==> src/rtl/fifo_sync_param.sv <==
// ---------------------------------------------------------------------------
// fifo_sync_param
//   Single-clock FIFO that buffers data words between a producer stage and a
//   consumer stage. It holds 2**ADDR_WIDTH words and reports an exact
//   occupancy count. It also raises almost-full and almost-empty flags at
//   levels set by parameters. Overflow and underflow error flags are sticky.
//   A push and a pop may be accepted in the same cycle at any fill level.
//
// Ports
//   clk          : clock, all state changes on the rising edge
//   reset        : synchronous, active-low reset
//   push         : write request; data_in is sampled on the same edge
//   data_in      : write data
//   pop          : read request
//   err_clr      : clears overflow/underflow on the next edge
//   data_out     : registered read data, updated one edge after an accepted pop
//   data_valid   : high for the cycle in which data_out carries a new word
//   count        : occupancy, 0..DEPTH
//   full_fifo    : count == DEPTH
//   empty_fifo   : count == 0
//   almost_full  : count >= ALMOST_FULL_LVL
//   almost_empty : count <= ALMOST_EMPTY_LVL
//   overflow     : sticky, a push was rejected since the last clear
//   underflow    : sticky, a pop was rejected since the last clear
//   error        : overflow | underflow
// ---------------------------------------------------------------------------
module fifo_sync_param #(
  parameter int DATA_WIDTH       = 10,
  parameter int ADDR_WIDTH       = 3,
  parameter int ALMOST_FULL_LVL  = 6,
  parameter int ALMOST_EMPTY_LVL = 1
) (
  input  logic                  clk,
  input  logic                  reset,
  input  logic                  push,
  input  logic [DATA_WIDTH-1:0] data_in,
  input  logic                  pop,
  input  logic                  err_clr,
  output logic [DATA_WIDTH-1:0] data_out,
  output logic                  data_valid,
  output logic [ADDR_WIDTH:0]   count,
  output logic                  full_fifo,
  output logic                  empty_fifo,
  output logic                  almost_full,
  output logic                  almost_empty,
  output logic                  overflow,
  output logic                  underflow,
  output logic                  error
);

  localparam int CW    = ADDR_WIDTH + 1;
  localparam int DEPTH = 1 << ADDR_WIDTH;

  localparam logic [CW-1:0] DEPTH_C = CW'(DEPTH);
  localparam logic [CW-1:0] AF_LVL  = CW'(ALMOST_FULL_LVL);
  localparam logic [CW-1:0] AE_LVL  = CW'(ALMOST_EMPTY_LVL);

  logic [DATA_WIDTH-1:0] mem [DEPTH];
  logic [ADDR_WIDTH-1:0] wr_ptr;
  logic [ADDR_WIDTH-1:0] rd_ptr;
  logic                  pop_ok;
  logic                  push_ok;

  // There is no bypass path, so a pop on an empty FIFO is always rejected.
  // A push at full is accepted only when a pop frees a slot on the same edge.
  assign pop_ok  = pop & (count != '0);
  assign push_ok = push & ((count != DEPTH_C) | pop_ok);

  // Storage has no reset. The pointers alone decide which entries are live.
  // Writes are held off during reset so that reset discards the stream
  // cleanly.
  always_ff @(posedge clk) begin
    if (reset && push_ok)
      mem[wr_ptr] <= data_in;
  end

  // Pointers, count, read register and sticky errors.
  // The read uses the pre-edge contents of mem. A read and a write to the
  // same slot on one edge therefore return the old word.
  always_ff @(posedge clk) begin
    if (!reset) begin
      wr_ptr     <= '0;
      rd_ptr     <= '0;
      count      <= '0;
      data_out   <= '0;
      data_valid <= 1'b0;
      overflow   <= 1'b0;
      underflow  <= 1'b0;
    end else begin
      if (push_ok)
        wr_ptr <= wr_ptr + 1'b1;

      if (pop_ok) begin
        data_out   <= mem[rd_ptr];
        rd_ptr     <= rd_ptr + 1'b1;
        data_valid <= 1'b1;
      end else begin
        data_valid <= 1'b0;
      end

      case ({push_ok, pop_ok})
        2'b10:   count <= count + 1'b1;
        2'b01:   count <= count - 1'b1;
        default: count <= count;
      endcase

      // A new error event in the same cycle as err_clr keeps its flag set.
      if (push && !push_ok)
        overflow <= 1'b1;
      else if (err_clr)
        overflow <= 1'b0;

      if (pop && !pop_ok)
        underflow <= 1'b1;
      else if (err_clr)
        underflow <= 1'b0;
    end
  end

  // The flags are decoded straight from the count register.
  // This makes them move on the same edge as count.
  assign full_fifo    = (count == DEPTH_C);
  assign empty_fifo   = (count == '0);
  assign almost_full  = (count >= AF_LVL);
  assign almost_empty = (count <= AE_LVL);
  assign error        = overflow | underflow;

endmodule

==> config.mk <==
export PLATFORM = asap7
export DESIGN_NAME = fifo_sync_param
export DESIGN_NICKNAME = d
export VERILOG_FILES = /design/src/rtl/fifo_sync_param.sv
export SDC_FILE = /design/constraint.sdc
export NUM_CORES = 1
export LEC_CHECK = 0
export BUFFER_PORTS_ARGS = -buffer_cell BUFx3_ASAP7_75t_R
export CORE_MARGIN = 2
export CORE_UTILIZATION = 55
export CORNER = TC
export DETAILED_ROUTE_END_ITERATION = 10
export PLACE_DENSITY = 0.8
export SLEW_MARGIN = 20
export SYNTH_ARGS = -nofsm -noshare
export SYNTH_HDL_FRONTEND = slang
export SYNTH_SLANG_ARGS = --single-unit
==> constraint.sdc <==
# times in ps, capacitances in fF
create_clock -name clk -period 220 [get_ports clk]
set_input_delay 11 -clock clk [delete_from_list [all_inputs] [get_ports clk]]
set_output_delay 11 -clock clk [all_outputs]
set_load 3 [all_outputs]
==> asap7_excerpts/config.mk <==
# From asap7/config.mk (excerpt)
# The design's config.mk overrides what is set with ?=.
export DONT_USE_CELLS          = *x1p*_ASAP7* *xp*_ASAP7*
export DONT_USE_CELLS          += SDF* ICG*
export MIN_ROUTING_LAYER       ?= M2
export MIN_CLK_ROUTING_LAYER   ?= M4
export MAX_ROUTING_LAYER       ?= M7
==> asap7_excerpts/tech.lef <==
# From asap7/lef/asap7_tech_1x_201209.lef (excerpt)
LAYER M1
  TYPE ROUTING ;
  DIRECTION VERTICAL ;
  PITCH 0.036 ;
  WIDTH 0.018 ;
END M1
LAYER M2
  TYPE ROUTING ;
  DIRECTION HORIZONTAL ;
  WIDTH 0.018 ;
  PITCH 0.045 0.036 ;
END M2
LAYER M3
  TYPE ROUTING ;
  DIRECTION VERTICAL ;
  PITCH 0.036 ;
  WIDTH 0.018 ;
END M3
LAYER M4
  TYPE ROUTING ;
  DIRECTION HORIZONTAL ;
  PITCH 0.048 ;
  WIDTH 0.024 ;
END M4
LAYER M5
  TYPE ROUTING ;
  DIRECTION VERTICAL ;
  PITCH 0.048 ;
  WIDTH 0.024 ;
END M5
LAYER M6
  TYPE ROUTING ;
  DIRECTION HORIZONTAL ;
  PITCH 0.064 ;
  WIDTH 0.032 ;
END M6
LAYER M7
  TYPE ROUTING ;
  DIRECTION VERTICAL ;
  PITCH 0.064 ;
  WIDTH 0.032 ;
  TYPE ROUTING ;
  DIRECTION VERTICAL ;
END M7
# From asap7/lef/asap7sc7p5t_28_R_1x_220121a.lef (excerpt)
SITE asap7sc7p5t
  CLASS CORE ;
  SIZE 0.054 BY 0.270 ;
END asap7sc7p5t
==> asap7_excerpts/setRC.tcl <==
# From asap7/setRC.tcl (excerpt)
# kohm/um and fF/um, for estimates until the routed wires are extracted.
set_layer_rc -layer M2 -resistance 4.62311E-02 -capacitance 1.84542E-01
set_layer_rc -layer M3 -resistance 3.63251E-02 -capacitance 1.53955E-01
set_layer_rc -layer M4 -resistance 2.03083E-02 -capacitance 1.89434E-01
set_layer_rc -layer M5 -resistance 1.93005E-02 -capacitance 1.71593E-01
set_layer_rc -layer M6 -resistance 1.18619E-02 -capacitance 1.76146E-01
set_layer_rc -layer M7 -resistance 1.25311E-02 -capacitance 1.47030E-01
set_wire_rc -signal -resistance 3.23151E-02 -capacitance 1.73323E-01
set_wire_rc -clock -resistance 5.13971E-02 -capacitance 1.44549E-01
==> asap7_excerpts/cells.lib <==
/* An excerpt, not the whole library; the values are those that the flow read. It holds, for a
   selection of cell families, the type with the most instances after synthesis (run 1). It also
   covers part of the worst setup path after synthesis (run 1). Some of that path's arcs have their
   delay table, with only the index points near the path's slews and loads. Units and nominal
   conditions, the same in each file, are given once. Everything else is left out. */
/* asap7/lib/NLDM/asap7sc7p5t_AO_RVT_TT_nldm_211120.lib.gz */
library (asap7sc7p5t_AO_RVT_TT_nldm_211120) {
  delay_model : table_lookup;
  capacitive_load_unit (1,ff);
  leakage_power_unit : "1pW";
  time_unit : "1ps";
  voltage_unit : "1V";
  input_threshold_pct_fall : 50;
  input_threshold_pct_rise : 50;
  nom_temperature : 25;
  nom_voltage : 0.7;
  output_threshold_pct_fall : 50;
  output_threshold_pct_rise : 50;
  slew_lower_threshold_pct_fall : 10;
  slew_lower_threshold_pct_rise : 10;
  slew_upper_threshold_pct_fall : 90;
  slew_upper_threshold_pct_rise : 90;
  operating_conditions (PVT_0P7V_25C) {
    process : 1;
    temperature : 25;
    voltage : 0.7;
  }
  cell (AO21x1_ASAP7_75t_R) {
    area : 0.08748;
    leakage_power () {
      value : 121.333;
    }
    pin (Y) {
      direction : output;
      function : "(A1 * A2) + (B)";
    }
    pin (A1) {
      direction : input;
      capacitance : 0.556025;
    }
    pin (A2) {
      direction : input;
      capacitance : 0.57002;
    }
    pin (B) {
      direction : input;
      capacitance : 0.570737;
    }
  }
}
/* asap7/lib/NLDM/asap7sc7p5t_INVBUF_RVT_TT_nldm_220122.lib.gz */
library (asap7sc7p5t_INVBUF_RVT_TT_nldm_211120) {
  lu_table_template (delay_template_7x7_x1) {
    variable_1 : input_net_transition;
    variable_2 : total_output_net_capacitance;
  }
  cell (BUFx12f_ASAP7_75t_R) {
    area : 0.26244;
    pin (Y) {
      direction : output;
      function : "A";
      timing () {
        related_pin : "A";
        timing_sense : positive_unate;
        timing_type : combinational;
        cell_rise (delay_template_7x7_x1) {
          index_1 ("10, 20, 40, 80");
          index_2 ("5.76, 11.52, 23.04, 46.08");
          values ( \
            "16.961, 19.547, 24.0485, 32.4115", \
            "20.194, 22.7676, 27.2723, 35.6106", \
            "25.062, 27.7024, 32.2982, 40.6709", \
            "31.7529, 34.5034, 39.1339, 47.5545" \
          );
        }
      }
    }
    pin (A) {
      direction : input;
      capacitance : 2.34288;
    }
  }
  cell (INVx1_ASAP7_75t_R) {
    area : 0.04374;
    leakage_power () {
      value : 51.1588;
    }
    pin (Y) {
      direction : output;
      function : "!A";
    }
    pin (A) {
      direction : input;
      capacitance : 0.619928;
    }
  }
}
/* asap7/lib/NLDM/asap7sc7p5t_OA_RVT_TT_nldm_211120.lib.gz */
library (asap7sc7p5t_OA_RVT_TT_nldm_211120) {
  lu_table_template (delay_template_7x7_x1) {
    variable_1 : input_net_transition;
    variable_2 : total_output_net_capacitance;
  }
  cell (OA211x2_ASAP7_75t_R) {
    area : 0.11664;
    pin (Y) {
      direction : output;
      function : "(A1 * B * C) + (A2 * B * C)";
      timing () {
        related_pin : "A1";
        timing_sense : positive_unate;
        timing_type : combinational;
        cell_rise (delay_template_7x7_x1) {
          index_1 ("20, 40, 80");
          index_2 ("1.44, 2.88");
          values ( \
            "30.5091, 34.6449", \
            "36.2462, 40.3988", \
            "44.6327, 48.8613" \
          );
        }
      }
    }
    pin (A1) {
      direction : input;
      capacitance : 0.488092;
    }
    pin (A2) {
      direction : input;
      capacitance : 0.516908;
    }
    pin (B) {
      direction : input;
      capacitance : 0.393812;
    }
    pin (C) {
      direction : input;
      capacitance : 0.404454;
    }
  }
}
/* asap7/lib/NLDM/asap7sc7p5t_SEQ_RVT_TT_nldm_220123.lib */
library (asap7sc7p5t_SEQ_RVT_TT_nldm_220123) {
  cell (DFFHQNx1_ASAP7_75t_R) {
    area : 0.2916;
    leakage_power () {
      value : 229.737;
    }
    pin (QN) {
      direction : output;
      function : "IQN";
    }
    pin (CLK) {
      direction : input;
      capacitance : 0.474736;
    }
    pin (D) {
      direction : input;
      capacitance : 0.558822;
    }
    ff (IQN,IQNN) {
      clocked_on : "CLK";
      next_state : "!D";
    }
  }
}
/* asap7/lib/NLDM/asap7sc7p5t_SIMPLE_RVT_TT_nldm_211120.lib.gz */
library (asap7sc7p5t_SIMPLE_RVT_TT_nldm_211120) {
  lu_table_template (delay_template_7x7_x1) {
    variable_1 : input_net_transition;
    variable_2 : total_output_net_capacitance;
  }
  cell (AND3x1_ASAP7_75t_R) {
    area : 0.08748;
    leakage_power () {
      value : 100.76;
    }
    pin (Y) {
      direction : output;
      function : "(A * B * C)";
      timing () {
        related_pin : "C";
        timing_sense : positive_unate;
        timing_type : combinational;
        cell_rise (delay_template_7x7_x1) {
          index_1 ("5, 10, 20");
          index_2 ("0.72, 1.44");
          values ( \
            "23.3016, 27.0503", \
            "24.2844, 28.0267", \
            "26.0358, 29.7683" \
          );
        }
      }
    }
    pin (A) {
      direction : input;
      capacitance : 0.589755;
    }
    pin (B) {
      direction : input;
      capacitance : 0.553015;
    }
    pin (C) {
      direction : input;
      capacitance : 0.55229;
    }
  }
  cell (NAND2x1_ASAP7_75t_R) {
    area : 0.08748;
    leakage_power () {
      value : 91.2355;
    }
    pin (Y) {
      direction : output;
      function : "(!A) + (!B)";
    }
    pin (A) {
      direction : input;
      capacitance : 0.990183;
    }
    pin (B) {
      direction : input;
      capacitance : 0.990331;
    }
  }
  cell (NAND3x2_ASAP7_75t_R) {
    area : 0.2916;
    pin (Y) {
      direction : output;
      function : "(!A) + (!B) + (!C)";
      timing () {
        related_pin : "C";
        timing_sense : negative_unate;
        timing_type : combinational;
        cell_rise (delay_template_7x7_x1) {
          index_1 ("20, 40, 80");
          index_2 ("1.44, 2.88, 5.76, 11.52");
          values ( \
            "19.8865, 22.8768, 28.9642, 40.6986", \
            "26.763, 30.3928, 36.5125, 48.3052", \
            "37.1253, 41.7098, 49.9262, 63.3462" \
          );
        }
      }
    }
    pin (A) {
      direction : input;
      capacitance : 2.64384;
    }
    pin (B) {
      direction : input;
      capacitance : 2.58437;
    }
    pin (C) {
      direction : input;
      capacitance : 2.38467;
    }
  }
}
======== Cells and area after synthesis (run 1), for the excerpt's cell types ========
instances and area
  cell                           count  area of all instances (µm²)
  DFFHQNx1                       103    30.035
  INVx1                          95     4.155
  AND3x1                         80     6.998
  AO21x1                         54     4.724
  NAND2x1                        46     4.024
  OA211x2                        44     5.132
  BUFx12f                        4      1.050
  NAND3x2                        1      0.292
  types not in the excerpt (20)  162    15.644
  total                          589    72.054

======== Slew, load and delay along the worst setup path after synthesis (run 1) ========
No wires, ideal clock.
launch
  path type ............................... register to register
  launch clock arrival .................... 0.0 ps
arc by arc
  cell      arc        transitions   input transition (ps)  fanout  load capacitance (fF)  arc delay (ps)  output arrival (ps)
  DFFHQNx1  CLK -> QN  rise -> fall  0.0                    7       5.46                   68.3            68.3
  NAND3x2   C -> Y     fall -> rise  51.2                   7       3.60                   35.2            103.6
  OA211x2   A1 -> Y    rise -> rise  37.1                   2       2.88                   39.6            143.1
  BUFx12f   A -> Y     rise -> rise  20.9                   10      16.88                  25.1            168.2
  BUFx12f   A -> Y     rise -> rise  18.4                   10      5.53                   19.6            187.8
  AND3x1    C -> Y     rise -> rise  9.4                    1       0.57                   23.4            211.2
  AO21x2    B -> Y     rise -> rise  11.8                   1       0.56                   16.0            227.2
at the end point
  arrival ................................. 227.2 ps
  data required time ...................... 201.9 ps
  path slack .............................. -25.3 ps

==> results of run 1 <==
-- state kept, by name (all words and copies together), names as in the netlist --
| name | count |
|---|---|
| underflow | 1 |
| mem | 80 |
| rd_ptr | 3 |
| data_out | 10 |
| wr_ptr | 3 |
| count | 4 |
| data_valid | 1 |
| overflow | 1 |
-- cell type report --
class | instances | area, µm² | share of cell area (%)
multi-input cells | 354 | 35.1 | 39.8
clock inverters | 3 | 0.277 | 0.315
flip-flops and latches | 103 | 30.1 | 34.2
well taps | 82 | 2.39 | 2.72
clock buffers | 13 | 1.62 | 1.84
repair buffers | 137 | 14.4 | 16.4
inverters | 95 | 4.20 | 4.77
-- synthesized netlist by cell type (3+ instances only) --
cell type and n:
DFFHQNx1 103, BUFx12f 4, AO21x2 30, AO32x1 11, OR4x1 3, NOR2x1 12, BUFx6f 4, OR3x1 25
OA21x2 6, AO21x1 54, AND4x1 3, INVx1 95, BUFx3 8, AND2x2 17, OA211x2 44, AND3x1 80
BUFx2 27, NAND2x2 4, NAND2x1 46
-- power by group --
| group | internal (µW) | switching [µW] | total, µW |
|---|---|---|---|
| clock | 144 | 191 | 335 |
| sequential | 711 | 50.0 | 761 |
| combinational | 435 | 356 | 792 |
-- through the flow --
stage          TNS (ps)  worst slack [ps]  hold slack, ps  utilization (%)
2_1_floorplan      -996             -15.5            19.2                -
3_3_place_gp      -1249             -24.1            37.9             62.0
3_5_place_dp      -1440             -25.9            38.7             62.0
4_1_cts           -1330             -23.9            1.24             69.1
5_1_grt           -2577             -38.3           0.601             70.1
6_report          -1903             -30.9            5.24             70.1
-- what timing repair did --
| item | 4_1_cts | 5_1_grt |
|---|---|---|
| endpoints found under the hold margin | 85 | 0 |
| cloned | 14 | 2 |
| resized for setup | 44 | 19 |
| pin swaps | 27 | 45 |
| hold buffers | 36 | 0 |
| setup endpoints to repair | 95 | 106 |
| setup buffers | 10 | 3 |
-- per-layer routing --
| layer | vias up | share of wire (%) | wire (µm) | GRT usage, % |
|---|---|---|---|---|
| M3 | 481 | 49 | 868 | 17.7 |
| M7 | - | 0 | 0 | 0 |
| M2 | 3095 | 33 | 580 | 19.5 |
| M4 | 44 | 15 | 271 | 2.67 |
| M1 | 2205 | - | - | - |
| M5 | 0 | 2.2 | 38 | 2.05 |
| M6 | 0 | 0 | 0 | 0 |
-- cell families after synthesis --
logic type	Yosys count	share of synthesized area (%)
AOI/OAI and AO/OA	148	21.0
xor gates and xnor gates	3	0.668
buffers and inverters	138	11.7
DFF	103	41.7
and+or+nand+nor	197	24.9
-- how the worst min path moves through the flow --
stage,startpoint,end,slack [ps],cells past startpoint
after floorplan,data_in[0],mem[0][0],19,1
after global placement,reset,wr_ptr[0],38,2
after detailed placement,reset,wr_ptr[0],39,2
after CTS,push,count[1],1,4
after global routing,push,count[1],0.6,4
final,pop,underflow,5,4
-- worst max-delay path, cell delays in order, from the launching register on --
cell	delay, ps
DFFHQNx1	61
BUFx3	25
NAND3x2	14
OA211x2	51
BUFx6f	35
NAND2x2	23
AO21x2	28
==> results.cfg, run 1 <==
[sta]
relSlewSlack_pct = 72.4
fin_ws_ps = -30.9
finalCritPeriodShare_pct = 114
rsz0062_at_grt = true
period_needed_ps = 251
skew_ps = 4.94
fmax_mhz = 3990
worst_pin_slew_ps = 88.4
setup_violations = 100
finalHoldViolCount = 0
report.final.slew_viol_count = 0

[layout]
layout.cells.most_common_list = DFFHQNx1, INVx1, AND3x1
final_common_cell = DFFHQNx1
n_antenna_cell = 0
fin_nets = 715
area_growth_pct = 22.2
fin_cells = 787
final.fill_count = 569
postLayoutCellArea_um2 = 88.0
drive_above_1_share_pct = 39.7

[floorplan]
die_x_um = 15.4
placementRows = 41
die_y_um = 15.4
num_io_pins = 37
initial_core_util_pct = 57.4
core_area_um2 = 126
dieArea_um2 = 239

[synth]
synth_top_area_share_pct = 41.7
ys_top_cells_by_area = DFFHQNx1, AND3x1, OA211x2
synth-seq-cells = 103
synth.cell_area_um2 = 72.1
ys_seq_area_share_pct = 41.7
postSynthAreaPerCell_um2 = 0.122
synthArstFlopShare_pct = 0
synth_nets = 604
synth_top_cell_by_area = DFFHQNx1
ys_warn_count = 1
synth.distinct_cells = 28
synthCells = 589
ys.flop_type = DFFHQNx1

[placement]
post_dp_cell_area_um2 = 77.8
globalplace.congestion = 0.564
io_buffer_count = 36
dp_hpwl_um = 1030
placed_cells = 706

[setup_path]
start_kind = flip-flop
crit_type = reg -> reg
cp-endpoint = mem[5][4]
cp.required_ps = 276
worstPathMaxFanout = 9
cp.arrival_ps = 307
reg2reg_to = mem[5][4]
crit_path_end_kind = flip-flop
rrSetupSlack_ps = -31
rr_worst_depth = 6
startpoint = count[1]
r2r-start = count[1]

[pwr]
total_power_uw = 1890
power_density_mw_per_mm2 = 21400
ir_drop_mv = 7.53
leakagePower_uw = 0.0928

[run]
maxCapViolations = 0

[clock_tree]
cts.sinks = 103
htreeDepth = 3
worstSkewPairLatency_ps = 68
clk_pin_slew_ps = 28
clockBufferDepth = 2
root_buffer = BUFx4
cts_buffers = 9
cts_tree = built

[detailed_routing]
ant_nets = 0
detail_route.first_pass.iterations = 4
drc = 0
vias_per_cell = 7.40
vias = 5825
wl_per_cell_um = 2.23
wirelength_um = 1760
drt_iter0_drc = 186

[run_status]
failed_checks = negative setup slack
status = finished with violations

[grt]
grt_pass1_wl_um = 2710
grtUsageTotal_pct = 8.64
grt.overflow.total = 0
grt_max_degree = 28
grt_pass1_vias = 5235

[hold_path]
hold_path.class = in -> reg
No activity file was read; power rests on OpenSTA's default activity.
==> run 2: changes to the inputs <==
--- a/config.mk
+++ b/config.mk
@@ -7,10 +7,10 @@
 export LEC_CHECK = 0
 export BUFFER_PORTS_ARGS = -buffer_cell BUFx3_ASAP7_75t_R
 export CORE_MARGIN = 2
-export CORE_UTILIZATION = 55
+export CORE_UTILIZATION = 65
 export CORNER = TC
 export DETAILED_ROUTE_END_ITERATION = 10
-export PLACE_DENSITY = 0.8
+export PLACE_DENSITY = 0.89
 export SLEW_MARGIN = 20
 export SYNTH_ARGS = -nofsm -noshare
 export SYNTH_HDL_FRONTEND = slang
==> constraint.sdc (replaced) <==
# times in ps, capacitances in fF
create_clock -name clk -period 290 [get_ports clk]
set_input_delay 14.5 -clock clk [delete_from_list [all_inputs] [get_ports clk]]
set_output_delay 14.5 -clock clk [all_outputs]
set_load 3 [all_outputs]
==> results.cfg, run 2 (synthesis gave the netlist of run 1 again) <==
[floorplan]
core_area_um2 = 107
die_x_um = 14.5
initial_core_util_pct = 67.0
num_io_pins = 37
dieArea_um2 = 211
placementRows = 38
die_y_um = 14.5

[setup_path]
worstPathMaxFanout = 83
reg2reg_to = data_out[2]
cp.required_ps = 349
r2r-start = rd_ptr[0]
start_kind = flip-flop
crit_type = reg -> reg
crit_path_end_kind = flip-flop
rrSetupSlack_ps = -3
rr_worst_depth = 5
cp.arrival_ps = 352

[layout]
final_common_cell = DFFHQNx1
regMostFlops = mem
postLayoutCellArea_um2 = 79.4
layout.cells.most_common_list = DFFHQNx1, INVx1, AND3x1
drive_above_1_share_pct = 32.6
area_growth_pct = 10.1
reg.largest.list = mem: 80 flops, data_out: 10 flops, count: 4 flops
largest_reg_flops = 80
fin_nets = 661
n_antenna_cell = 0

[grt]
grt.overflow.total = 0
grtUsageTotal_pct = 8.55
grt_pass1_wl_um = 2370
grt_max_degree = 84
grt_pass1_vias = 4936

[run]
maxCapViolations = 0

[detailed_routing]
ant_nets = 0
wl_m3_um = 777
wl_per_cell_um = 2.07
m4_length_um = 192
drt_iter0_drc = 142
vias_per_cell = 7.40
vias = 5370
wl_m2_um = 499
detail_route.first_pass.iterations = 4
wirelength_um = 1510
drc = 0

[pwr]
combPwrFrac_pct = 36.0
p_seq_share_pct = 44.8
power_density_mw_per_mm2 = 16200
switching_share_pct = 31.8
clkPwrFrac_pct = 19.1
leakagePower_uw = 0.0760
internal_power_uw = 877
p_sw_uw = 409
ir_drop_mv = 14.5

[sta]
fin_ws_ps = -3.46
setup_violations = 3
finalHoldViolCount = 0
fmax_mhz = 3410
worst_pin_slew_ps = 196
finalCritPeriodShare_pct = 101
period_needed_ps = 293
skew_ps = 7.82
report.final.slew_viol_count = 0
tns_ps = -7.71
relSlewSlack_pct = 38.9

[hold_path]
min_path_cells = 5
hold_path_end = count[3]
hold_path.class = in -> reg
min_from = pop

[clock_tree]
cts.sinks = 103
htreeDepth = 3
root_buffer = BUFx2
hold_buffers = 30
cts_tree = built
postCtsSetupBuffers = 0
cts_buffers = 9
worstSkewPairLatency_ps = 71
clockBufferDepth = 2
clk_pin_slew_ps = 48
postCtsResizedCells = 0

[run_status]
failed_checks = negative setup slack
status = finished with violations

[placement]
io_buffer_count = 36
globalplace.congestion = 0.561
dp_hpwl_um = 990
post_dp_cell_area_um2 = 74.9
## run 2: cell types whose count changed in the layout (fill, tap and decap cells not counted), moves of 5 or more
| cell | change |
|---|---|
| BUFx3 | -17 |
| NAND2x2 | -9 |
| BUFx4 | -9 |
| BUFx12f | -8 |
| BUFx6f | -23 |
| NAND2x1 | +5 |
| BUFx2 | +7 |
## run 2: how the worst max path moves through the flow
stage | start | endpoint | slack (ps) | depth (start not counted)
after floorplan | count[2] | mem[5][0] | 45 | 6
after CTS | count[0] | full_fifo | 22 | 4
after global placement | count[2] | mem[6][4] | 36 | 5
final | rd_ptr[0] | data_out[2] | -3 | 5
after detailed placement | count[2] | mem[6][3] | 32 | 5
after global routing | rd_ptr[0] | data_out[6] | -0.009 | 5
## run 2: cell type report
class | instances | area, µm²
inverters | 95 | 4.16
fillers | 533 | 28.1
clock inverters | 2 | 0.204
flip-flops and latches | 103 | 30.0
multi-input cells | 348 | 33.6
repair buffers | 89 | 7.55
well taps | 76 | 2.22
clock buffers | 13 | 1.62
## run 2: power groups by stage
stage	clock (µW)	sequential [µW]	combinational, µW
final	246	577	463
after global routing	257	580	484
after CTS	244	577	456
after detailed placement	0	597	447
after global placement	0	596	440
after floorplan	0	591	395
## run 2: metal layers
| layer | global-route usage [%] | vias to the layer above |
|---|---|---|
| M7 | 0 | - |
| M6 | 0 | 2 |
| M5 | 2.24 | 2 |
| M4 | 2.10 | 44 |
| M3 | 18.4 | 428 |
| M2 | 18.5 | 2808 |
| M1 | - | 2086 |
## run 2: worst max-delay path, cell delays in order, from the launching register on
cell and delay [ps]:
DFFHQNx2 68, BUFx10 36, NAND2x1 41, OA211x2 33, OR3x1 21, AO32x1 25
## run 2: stage by stage
step	total power [µW]	hold WS [ps]	utilization, %	cells	setup slack, ps
final	1290	4.77	73.8	726	-3.46
after global placement	1040	47.4	69.7	675	36.0
after detailed placement	1040	47.3	69.7	675	31.8
after CTS	1280	0.0683	73.4	720	21.7
after global routing	1320	0.519	73.8	726	-0.00930
after floorplan	986	22.7	-	589	44.7
